===== src/rtl/bcd_counter4_pkg.sv =====
// Shared constants and helpers for the four-digit BCD counter and its digit cells.
package bcd_counter4_pkg;

    localparam int DIGIT_W = 4;
    localparam int BCD_DIGITS = 4;
    localparam logic [DIGIT_W-1:0] BCD_MAX = 4'd9;

    typedef logic [DIGIT_W-1:0] digit_t;

    // Out-of-range load digits saturate so a digit can never leave 0..9.
    function automatic digit_t clampDigit(input digit_t value);
        return (value > BCD_MAX) ? BCD_MAX : value;
    endfunction

endpackage


===== src/rtl/bcd_counter4_if.sv =====
// Control and display bus between the board controls and the BCD counter.
interface bcd_counter4_if;
    import bcd_counter4_pkg::*;

    logic                          en;
    logic                          up;
    logic                          load;
    logic [BCD_DIGITS*DIGIT_W-1:0] load_val;
    logic [BCD_DIGITS*DIGIT_W-1:0] bcd;
    logic                          carry;

    modport master (
        output en,
        output up,
        output load,
        output load_val,
        input  bcd,
        input  carry
    );

    modport slave (
        input  en,
        input  up,
        input  load,
        input  load_val,
        output bcd,
        output carry
    );

endinterface


===== src/rtl/bcd_counter4_digit.sv =====
// One registered BCD digit with ripple carry/borrow, chained four times by the top level.
module bcd_digit
    import bcd_counter4_pkg::*;
(
    input  logic   clk,
    input  logic   reset,
    input  logic   ld,
    input  digit_t ld_val,
    input  logic   step_in,
    input  logic   up,
    output digit_t q,
    output logic   step_out
);

    digit_t digit_q;
    digit_t digit_d;

    // The ripple passes on only when this digit is about to wrap in the current direction.
    assign step_out = step_in && (up ? (digit_q == BCD_MAX) : (digit_q == '0));
    assign q        = digit_q;

    always_comb begin
        digit_d = digit_q;
        if (ld) begin
            digit_d = clampDigit(ld_val);
        end else if (step_in) begin
            if (up) begin
                digit_d = (digit_q >= BCD_MAX) ? '0 : digit_q + 4'd1;
            end else begin
                digit_d = (digit_q == '0 || digit_q > BCD_MAX) ? BCD_MAX : digit_q - 4'd1;
            end
        end
    end

    always_ff @(posedge clk) begin
        if (reset) begin
            digit_q <= '0;
        end else begin
            digit_q <= digit_d;
        end
    end

endmodule


===== src/rtl/bcd_counter4.sv =====
// Four-digit BCD up/down counter with prescaler, parallel load and wrap pulse.
module bcd_counter4
    import bcd_counter4_pkg::*;
#(
    parameter int TICK_DIV = 1
) (
    input logic                clk,
    input logic                reset,
    bcd_counter4_if.slave      bus
);

    localparam int PW = (TICK_DIV > 1) ? $clog2(TICK_DIV) : 1;
    localparam logic [PW-1:0] PRESC_LAST = PW'(TICK_DIV - 1);

    logic [PW-1:0]         prescQ;
    logic [PW-1:0]         prescD;
    logic                  carryQ;
    logic                  carryD;
    logic                  stepNow;
    logic [BCD_DIGITS:0]   ripple;
    digit_t                digitQ [BCD_DIGITS];

    // A load in the same cycle swallows the step so the loaded value is not disturbed.
    assign stepNow   = bus.en && !bus.load && (prescQ == PRESC_LAST);
    assign ripple[0] = stepNow;

    for (genvar i = 0; i < BCD_DIGITS; i++) begin : g_digit
        bcd_digit uDigit (
            .clk      (clk),
            .reset    (reset),
            .ld       (bus.load),
            .ld_val   (bus.load_val[i*DIGIT_W +: DIGIT_W]),
            .step_in  (ripple[i]),
            .up       (bus.up),
            .q        (digitQ[i]),
            .step_out (ripple[i+1])
        );
        assign bus.bcd[i*DIGIT_W +: DIGIT_W] = digitQ[i];
    end

    always_comb begin
        prescD = prescQ;
        carryD = 1'b0;
        if (bus.load) begin
            prescD = '0;
        end else if (bus.en) begin
            prescD = (prescQ == PRESC_LAST) ? '0 : prescQ + 1'b1;
            carryD = ripple[BCD_DIGITS];
        end
    end

    always_ff @(posedge clk) begin
        if (reset) begin
            prescQ <= '0;
            carryQ <= 1'b0;
        end else begin
            prescQ <= prescD;
            carryQ <= carryD;
        end
    end

    assign bus.carry = carryQ;

endmodule


===== src/flat_wrapper.sv =====
// flat-port wrapper written by rule: the top's interface ports become plain ports
module bcd_counter4_flat import bcd_counter4_pkg::*;
#(
    parameter int TICK_DIV = 1
)
  (clk, reset, bus_en, bus_up, bus_load, bus_load_val, bus_bcd, bus_carry);
  bcd_counter4_if bus_i ();
  input logic clk;
  input logic reset;
  input wire logic [$bits(bus_i.en)-1:0] bus_en;
  input wire logic [$bits(bus_i.up)-1:0] bus_up;
  input wire logic [$bits(bus_i.load)-1:0] bus_load;
  input wire logic [$bits(bus_i.load_val)-1:0] bus_load_val;
  output wire logic [$bits(bus_i.bcd)-1:0] bus_bcd;
  output wire logic [$bits(bus_i.carry)-1:0] bus_carry;
  assign bus_i.en = bus_en;
  assign bus_i.up = bus_up;
  assign bus_i.load = bus_load;
  assign bus_i.load_val = bus_load_val;
  assign bus_bcd = bus_i.bcd;
  assign bus_carry = bus_i.carry;
  bcd_counter4 #(.TICK_DIV(TICK_DIV)) u_core (.clk(clk), .reset(reset), .bus(bus_i));
endmodule

===== config.mk =====
export PLATFORM = asap7
export DESIGN_NAME = bcd_counter4_flat
export DESIGN_NICKNAME = d
export VERILOG_FILES = /design/src/rtl/bcd_counter4_pkg.sv /design/src/rtl/bcd_counter4_if.sv /design/src/rtl/bcd_counter4_digit.sv /design/src/rtl/bcd_counter4.sv /design/src/flat_wrapper.sv
export SDC_FILE = /design/constraint.sdc
export NUM_CORES = 1
export LEC_CHECK = 0
export BUFFER_PORTS_ARGS = -buffer_cell BUFx2_ASAP7_75t_R
export CAP_MARGIN = 20
export CORE_ASPECT_RATIO = 1.75
export CORE_MARGIN = 2
export CORE_UTILIZATION = 38
export CORNER = TC
export DETAILED_ROUTE_END_ITERATION = 10
export SLEW_MARGIN = 20
export SYNTH_ARGS = -nofsm -noshare
export SYNTH_HDL_FRONTEND = slang
export SYNTH_HIERARCHICAL = 1
export SYNTH_MINIMUM_KEEP_SIZE = 0
export SYNTH_SLANG_ARGS = --single-unit

===== constraint.sdc =====
# times in ps, capacitances in fF
create_clock -name clk -period 350 [get_ports clk]
set_input_delay 0 -clock clk [delete_from_list [all_inputs] [get_ports clk]]
set_output_delay 0 -clock clk [all_outputs]
set_load 2 [all_outputs]

==> results.md, run 1 <==
Timing:
- The top achievable clock speed is 2.93 GHz.
- Setup repair after global routing left no endpoint under its margin.
- On the final layout, the worst hold slack is 1.58 ps.
- The clock skew after layout is 2.03 ps.
- The number of pins exceeding their max-slew limit in the final report was 0.
- Subtracting the final worst setup slack from the clock period gives 341 ps.
- The relative slew slack is 0.675.
- In the final timing run, aggregate negative setup slack is 0 ps.
- The worst path meets setup with 8.61 ps of slack.
- Dividing the final minimum period by the clock period gives 0.975.
- The count of endpoints failing hold in the final timing report is 0.
- For the pin with the worst max-slew slack, the measured transition is 104 ps.
- The setup violation total in the final timing report is 0.

Floorplan:
- The site row count is 41.
- After floorplanning, the core was sized to cover 71.1 sq um.
- For this configuration, the core starts out at a cell density of 0.393.
- During I/O placement, the number of pins put on the boundary was 38.
- The floorplan step defined a die boundary enclosing 161 sq um.
- The die is 10.5 microns wide.
- The floorplan step set the die height to 15.3 microns.

Final layout:
- For this run, the share of the core covered by cells in the final layout is 0.477.
- Registers take 4.96 sq um.
- The layout-stage area growth over the synthesis result is 21.5%.
- The finished cells cover 34.0 sq um.
- At the end of the flow, the number of nets in the layout was 336.
- The multi-input combinational cells in the finished layout cover a total of 17.4 sq um.
- The filler cells instantiated in the layout total 417.
- Leaving out fill and tap cells, the most frequent cell in the layout is BUFx2_ASAP7_75t_R.
- In the layout the commonest cells are BUFx2_ASAP7_75t_R, OR3x1_ASAP7_75t_R, AND3x1_ASAP7_75t_R, AND4x1_ASAP7_75t_R, BUFx3_ASAP7_75t_R.
- The number of antenna cells inserted is 0.
- Of the cells placed in the final design, the portion with a size suffix greater than 1 is 0.484.

Logic synthesis:
- The most used flip-flop cell after synthesis is DFFHQNx1_ASAP7_75t_R.
- Synthesis produced a netlist with a net count of 267.
- The netlist uses 25 different library cells.
- After synthesis the cells add up to 28.0 sq um.
- The total number of yosys warnings is 37.
- The synthesis-stage register bit count is 17.
- The share of the Yosys chip area taken by registers is 0.177.
- The post-synthesis cell count is 246.
- Of all flip-flops after synthesis, the portion carrying an async set or reset was 0.
- The post-synthesis area per instance is 0.114 sq um.

CTS:
- The insertion delay of the later-clocked pin in the worst-skew pair is 52 ps.
- TritonCTS created 3 clock buffers.
- The cell chosen for the clock root is BUFx4_ASAP7_75t_R.
- Post-CTS timing repair inserted 0 buffers for setup.
- The number of buffers on the longest clock path is 2.
- TritonCTS built the clock tree.
- Clock-pin slew was measured on the worst setup and hold paths at 21 ps.
- CTS built an H-tree with a depth of 1.
- The clock net in this run drives a total of 17 sinks.

Placed design:
- Summed over all nets, the half-perimeter wirelength after detailed placement is 521 microns.
- The placer congestion estimate is 0.502.
- Port buffering added 37 buffers.
- The setup slack at placement is 10.5 ps.
- The placed instances occupy a cell area of 31.5 sq um.

Pwr:
- The part of the total power dissipated in combinational logic is 0.422.
- The reported net switching power is 0.0000648 W.
- Of the total power, the clock network draws 0.204.
- The cell area power density is 5460 nW/um^2.
- IR analysis of the VDD net gives a maximum drop of 1.34 mV.
- The internal power summed over all cells is 0.000121 W.
- Of the total power, the share spent switching nets is 0.349.
- The leakage power is 29.7 nW.
- The share of total power in sequential cells is 0.374.

GRT:
- The total overflow left after global routing is 0.
- The global-route total usage across every layer is 0.0503.
- Entering global routing, the biggest net connects 33 pins.
- The first global-routing pass estimated 1070 microns of wire.
- The number of global-route vias before repair is 2361.

Flow run:
- Max-cap violations in this run came to 0.

Detailed routing:
- After detailed routing, the number of vias per cell comes to 6.36.
- The wire length reported by the detailed router is 671 microns.
- The average wire per cell in the routed design is 1.69 microns.
- The number of search-and-repair iterations in the first detailed-routing pass is 2.
- The post-route antenna net violation count is 0.
- In the routed design, unresolved DRC markers number 0.
- For this block, the via count after detailed routing is 2519.
- The first routing iteration left 48 violations.

Worst hold path:
- The min-delay analysis places its worst path in the category input pin to register.

Worst setup path:
- STA classifies the critical path endpoint as a register.
- The arrival time of data at the critical path endpoint is 391 ps.
- The kind of start point of the critical path is a register.
- At the worst endpoint, the required time is 400 ps.
- The critical path class is register to register.
- In this run the worst path has a maximum fanout of 6.

Outcome:
- The run finished with clean final reports.
metrics by stage:
stage	power (W)	std cells
after floorplan	0.000134	246
after global placement	0.000144	363
after detailed placement	0.000144	363
after CTS	0.000186	396
after global routing	0.000192	396
final	0.000185	396
routing by layer:
layer	GRT usage	wire (microns)
M4	0.0174	53
M6	0	0
M7	0	0
M3	0.114	366
M2	0.0894	215
M5	0.0218	36
synth_stat cells (5+ instances only):
cell type / instances / area share
OR3x1_ASAP7_75t_R: 32 / 0.10
AND3x1_ASAP7_75t_R: 20 / 0.063
AND4x1_ASAP7_75t_R: 20 / 0.073
DFFHQNx1_ASAP7_75t_R: 17 / 0.18
INVx1_ASAP7_75t_R: 17 / 0.027
AO21x1_ASAP7_75t_R: 16 / 0.050
OA21x2_ASAP7_75t_R: 16 / 0.058
BUFx6f_ASAP7_75t_R: 12 / 0.063
OR4x1_ASAP7_75t_R: 12 / 0.044
INVx2_ASAP7_75t_R: 10 / 0.021
AOI21x1_ASAP7_75t_R: 8 / 0.033
INVx4_ASAP7_75t_R: 8 / 0.025
OA211x2_ASAP7_75t_R: 8 / 0.033
AND2x2_ASAP7_75t_R: 5 / 0.016
AND4x2_ASAP7_75t_R: 5 / 0.021
final timing paths:
check	startpoint	endpoint	slack [ps]	cells past startpoint
worst max-delay path	u_core/g_digit[0].uDigit/q[3]$_SDFFE_PP0P_	u_core/g_digit[3].uDigit/q[2]$_SDFFE_PP0P_	9	11
worst min-delay path	bus_load_val[13]	u_core/g_digit[3].uDigit/q[1]$_SDFFE_PP0P_	2	4
worst max register to register	u_core/g_digit[0].uDigit/q[3]$_SDFFE_PP0P_	u_core/g_digit[3].uDigit/q[2]$_SDFFE_PP0P_	9	11
worst min register to register	u_core/g_digit[3].uDigit/q[2]$_SDFFE_PP0P_	u_core/bus.carry$_SDFF_PP0_	116	3
final cells by class:
class	count	area share
flip-flops and latches	17	0.146
clock buffers	4	0.0112
repair buffers	84	0.188
inverters	39	0.0734
well taps	82	0.0704
multi-input cells	170	0.511
power by group through the flow:
stage | Sequential, W | Clock, W | Combinational, W
after CTS | 0.0000692 | 0.0000387 | 0.0000783
after global placement | 0.0000715 | 0 | 0.0000725
after floorplan | 0.0000664 | 0 | 0.0000673
after detailed placement | 0.0000714 | 0 | 0.0000722
after global routing | 0.0000697 | 0.0000407 | 0.0000819
final | 0.0000693 | 0.0000378 | 0.0000783
flip-flops by register name (all words and copies together) (netlist names):
signal and cells:
u_core/g_digit.uDigit/q 16, u_core/bus.carry 1
worst max-delay path: stages (launching register included):
cell and delay [ps]:
DFFHQNx1_ASAP7_75t_R 76, INVx6_ASAP7_75t_R 17, AND3x1_ASAP7_75t_R 26, OA21x2_ASAP7_75t_R 23, AND3x1_ASAP7_75t_R 25, OA21x2_ASAP7_75t_R 24
AND3x1_ASAP7_75t_R 24, OA21x2_ASAP7_75t_R 30, INVx1_ASAP7_75t_R 19, OR4x1_ASAP7_75t_R 38, AND4x2_ASAP7_75t_R 20, BUFx2_ASAP7_75t_R 17
what timing repair did:
item                      4_1_cts  5_1_grt
hold buffers                   29        0
resized for setup               0        0
hold endpoints to repair       13        0
logic make-up (layout without fill, tap and decap cells):
| family | count (synthesis) | after routing | share of synthesized area |
|---|---|---|---|
| xor gates and xnor gates | 8 | 8 | 0.0501 |
| AOI/OAI and AO/OA | 56 | 56 | 0.213 |
| buffers and inverters | 59 | 127 | 0.202 |
| DFF | 17 | 17 | 0.177 |
| and+or+nand+nor | 106 | 106 | 0.358 |
Power figures use the tool's default switching activity.
==> inputs of run 2 (changes only) <==
--- a/config.mk
+++ b/config.mk
@@ -9,7 +9,7 @@
 export CAP_MARGIN = 20
 export CORE_ASPECT_RATIO = 1.75
 export CORE_MARGIN = 2
-export CORE_UTILIZATION = 38
+export CORE_UTILIZATION = 37
 export CORNER = TC
 export DETAILED_ROUTE_END_ITERATION = 10
 export SLEW_MARGIN = 20
==> run 2 against run 1 <==
  * Wire length is 0.60% higher
  * Power is 4.0% higher
  * First-iteration DRC count is 17% higher
  * Count of clock-buffer cells in the layout did not move
  * Core utilization down 0.54 points
==> results.md, run 2 (synthesized netlist as in run 1, its figures left out) <==
Final layout:
- The share of cells above drive strength 1 is 0.479 (was 0.484).
- The number of nets in the finished design was 333 (was 336).
- The number of antenna cells inserted was 0 (unchanged).
- The layout-stage area growth over the synthesis result is 21.1% (was 21.5%).
- The leading cell type in the layout, fill and taps excluded is BUFx2_ASAP7_75t_R (unchanged).
- The number of flip-flops in the largest register came to 16 (unchanged).
- Commonest non-fill, non-tap cells in the layout: BUFx2_ASAP7_75t_R, OR3x1_ASAP7_75t_R, AND3x1_ASAP7_75t_R, AND4x1_ASAP7_75t_R (was BUFx2_ASAP7_75t_R, OR3x1_ASAP7_75t_R, AND3x1_ASAP7_75t_R, AND4x1_ASAP7_75t_R, BUFx3_ASAP7_75t_R).

Floorplan:
- The die span in x is 10.6 microns (was 10.5 microns).
- The initial standard-cell utilization of the core came to 0.390 (was 0.393).
- The die footprint is 164 sq um (was 161 sq um).
- The site row count was 41 (unchanged).
- The I/O pin count is 38 (unchanged).
- The vertical extent of the die was 15.5 microns (was 15.3 microns).
- The core area is 71.7 sq um (was 71.1 sq um).

Worst setup path:
- Worst path cell trace: INVx6 > AND3x1 > OA21x2 > AND3x1 > OA21x2 > AND3x1 > OA21x2 > BUFx3 > OR3x1 > AND4x2 > BUFx2 (was INVx6 > AND3x1 > OA21x2 > AND3x1 > OA21x2 > AND3x1 > OA21x2 > INVx1 > OR4x1 > AND4x2 > BUFx2).
- The capturing element type of the critical path is a register (unchanged).
- The maximum cell stage delay along the critical path is 72 ps (was 76 ps).
- The maximum fanout count along the critical path is 4 (was 6).
- The kind of start point of the critical path is a register (unchanged).
- The critical path class is register to register (unchanged).
- The arrival time of data at the critical path endpoint is 374 ps (was 391 ps).
- The slowest stage cell on the critical path is DFFHQNx1_ASAP7_75t_R (unchanged).
- The worst endpoint required time is 391 ps (was 400 ps).

Placed design:
- The setup slack at placement is 17.8 ps (was 10.5 ps).
- The number of input and output port buffers inserted is 37 (unchanged).
- The sum of net half-perimeters after detailed placement is 533 microns (was 521 microns).
- The placer congestion estimate is 0.491 (was 0.502).

CTS:
- The cell chosen for the clock root is BUFx4_ASAP7_75t_R (unchanged).
- The post-CTS resize count was 0 (unchanged).
- The insertion delay of the later-clocked pin in the worst-skew pair was 51 ps (was 52 ps).
- The number of buffers on the longest clock path came to 2 (unchanged).
- The CTS tree is done (unchanged).
- The CTS H-tree depth came to 1 (unchanged).
- The sink count of the clock tree is 17 (unchanged).
- The total clock buffers created by CTS is 3 (unchanged).
- The clock-pin slew reported for the worst setup and hold paths after clock tree synthesis is 21 ps (about the same).

Flow run:
- The total of max-cap violations was 0 (unchanged).

Timing:
- The count of endpoints failing hold in the final timing report is 0 (unchanged).
- The number of pins exceeding their max-slew limit in the final report is 0 (unchanged).
- The shortest clock period the worst path allows after layout is 333 ps (was 341 ps).
- The relative slew slack is 0.679 (was 0.675).
- The top achievable clock speed is 3.00 GHz (was 2.93 GHz).
- RSZ-0062 raised after global routing: no (unchanged).
- The transition time of the tightest slew-check pin is 103 ps (was 104 ps).
- The setup violation total in the final timing report is 0 (unchanged).
- The total negative setup slack is 0 ps (unchanged).
- The final critical-path setup slack is 16.9 ps (was 8.61 ps).
- The clock skew after layout is 2.44 ps (was 2.03 ps).
- The post-route clock period utilization came to 0.952 (was 0.975).

Detailed routing:
- The number of vias in the routed layout is 2479 (was 2519).
- The post-route antenna net violation count was 0 (unchanged).
- The detailed router's first-iteration violation count was 56 (was 48).
- The vias per cell is 6.31 (was 6.36).
- The average wire per cell in the routed design is 1.72 microns (was 1.69 microns).
- The wire length reported by the detailed router is 675 microns (was 671 microns).
- The number of search-and-repair iterations in the first detailed-routing pass is 2 (unchanged).
- The post-route DRC violation count was 0 (unchanged).

Pwr:
- The reported net switching power is 0.0000642 W (was 0.0000648 W).
- The peak ir drop on the vdd network is 2.01 mV (was 1.34 mV).
- The leakage power is 29.7 nW (about the same).
- The cell area power density is 5700 nW/um^2 (was 5460 nW/um^2).
- The switching share of total power is 0.333 (was 0.349).
- The part of the power in the clock network is 0.241 (was 0.204).
- The part of the total power dissipated in combinational logic was 0.398 (was 0.422).
- The internal power summed over all cells is 0.000129 W (was 0.000121 W).
- The share of total power in sequential cells is 0.361 (was 0.374).

Outcome:
- Status: finished, final reports clean (unchanged).

GRT:
- The number of global-route vias before repair is 2312 (was 2361).
- The global route total overflow is 0 (unchanged).
- The global-route total usage across every layer came to 0.0474 (was 0.0503).
- The largest net degree at the start of global routing is 33 (unchanged).
- The first-pass GRT wire length is 1060 microns (was 1070 microns).

Worst hold path:
- The worst min-delay path class is input pin to register (unchanged).
[run 2: cell type report]
type	count	area, sq um
Clock buffer	4	0.510
Inverter	39	2.49
Fill cell	422	37.9
Sequential cell	17	4.96
Multi-Input combinational cell	170	17.4
Tap cell	82	2.39
Timing Repair Buffer	81	6.15
[run 2: routing by layer]
| metal | track usage | routed length (microns) | up-vias |
|---|---|---|---|
| M6 | 0 | 0 | 0 |
| M4 | 0.0111 | 44 | 20 |
| M2 | 0.0936 | 245 | 1323 |
| M3 | 0.105 | 359 | 116 |
| M1 | - | - | 1020 |
| M5 | 0.0176 | 25 | 0 |
| M7 | 0 | 0 | - |
[run 2: critical path, delay by kind of cell, from the launching register on]
kind	cells	cell delay (ps)
flops	1	72
simple gates	5	123
buf+inv	3	52
compound gates	3	74
[run 2: what timing repair did]
item                                    4_1_cts  5_1_grt
hold buffers                                 25        3
endpoints found under the setup margin        0        1
setup buffers                                 0        1
hold endpoints to repair                     13        1
[run 2: per-stage QoR]
step | instances | util | hold WS [ps] | total power (W) | area [sq um]
global placement | 361 | 0.436 | 22.6 | 0.000143 | 31.3
floorplan | 246 | - | 3.22 | 0.000134 | 27.9
CTS | 390 | 0.469 | 1.77 | 0.000193 | 33.6
global route | 393 | 0.472 | 2.18 | 0.000199 | 33.9
finish | 393 | 0.472 | 1.93 | 0.000193 | 33.9
detailed placement | 361 | 0.436 | 22.6 | 0.000143 | 31.3
[run 2: final timing paths]
path	from	to	slack, ps	cells after the start
hold / removal	bus_load_val[13]	u_core/g_digit[3].uDigit/q[1]$_SDFFE_PP0P_	2	4
setup / recovery	u_core/g_digit[0].uDigit/q[3]$_SDFFE_PP0P_	u_core/g_digit[3].uDigit/q[2]$_SDFFE_PP0P_	17	11
setup reg to reg	u_core/g_digit[0].uDigit/q[3]$_SDFFE_PP0P_	u_core/g_digit[3].uDigit/q[2]$_SDFFE_PP0P_	17	11
hold reg to reg	u_core/g_digit[1].uDigit/q[0]$_SDFFE_PP0P_	u_core/g_digit[1].uDigit/q[0]$_SDFFE_PP0P_	106	3
[run 2: power groups by stage]
stage	combinational (W)	sequential (W)	clock, W
4_1_cts	0.0000760	0.0000697	0.0000469
2_1_floorplan	0.0000673	0.0000664	0
5_1_grt	0.0000802	0.0000700	0.0000486
3_3_place_gp	0.0000711	0.0000718	0
3_5_place_dp	0.0000711	0.0000718	0
6_report	0.0000768	0.0000697	0.0000464
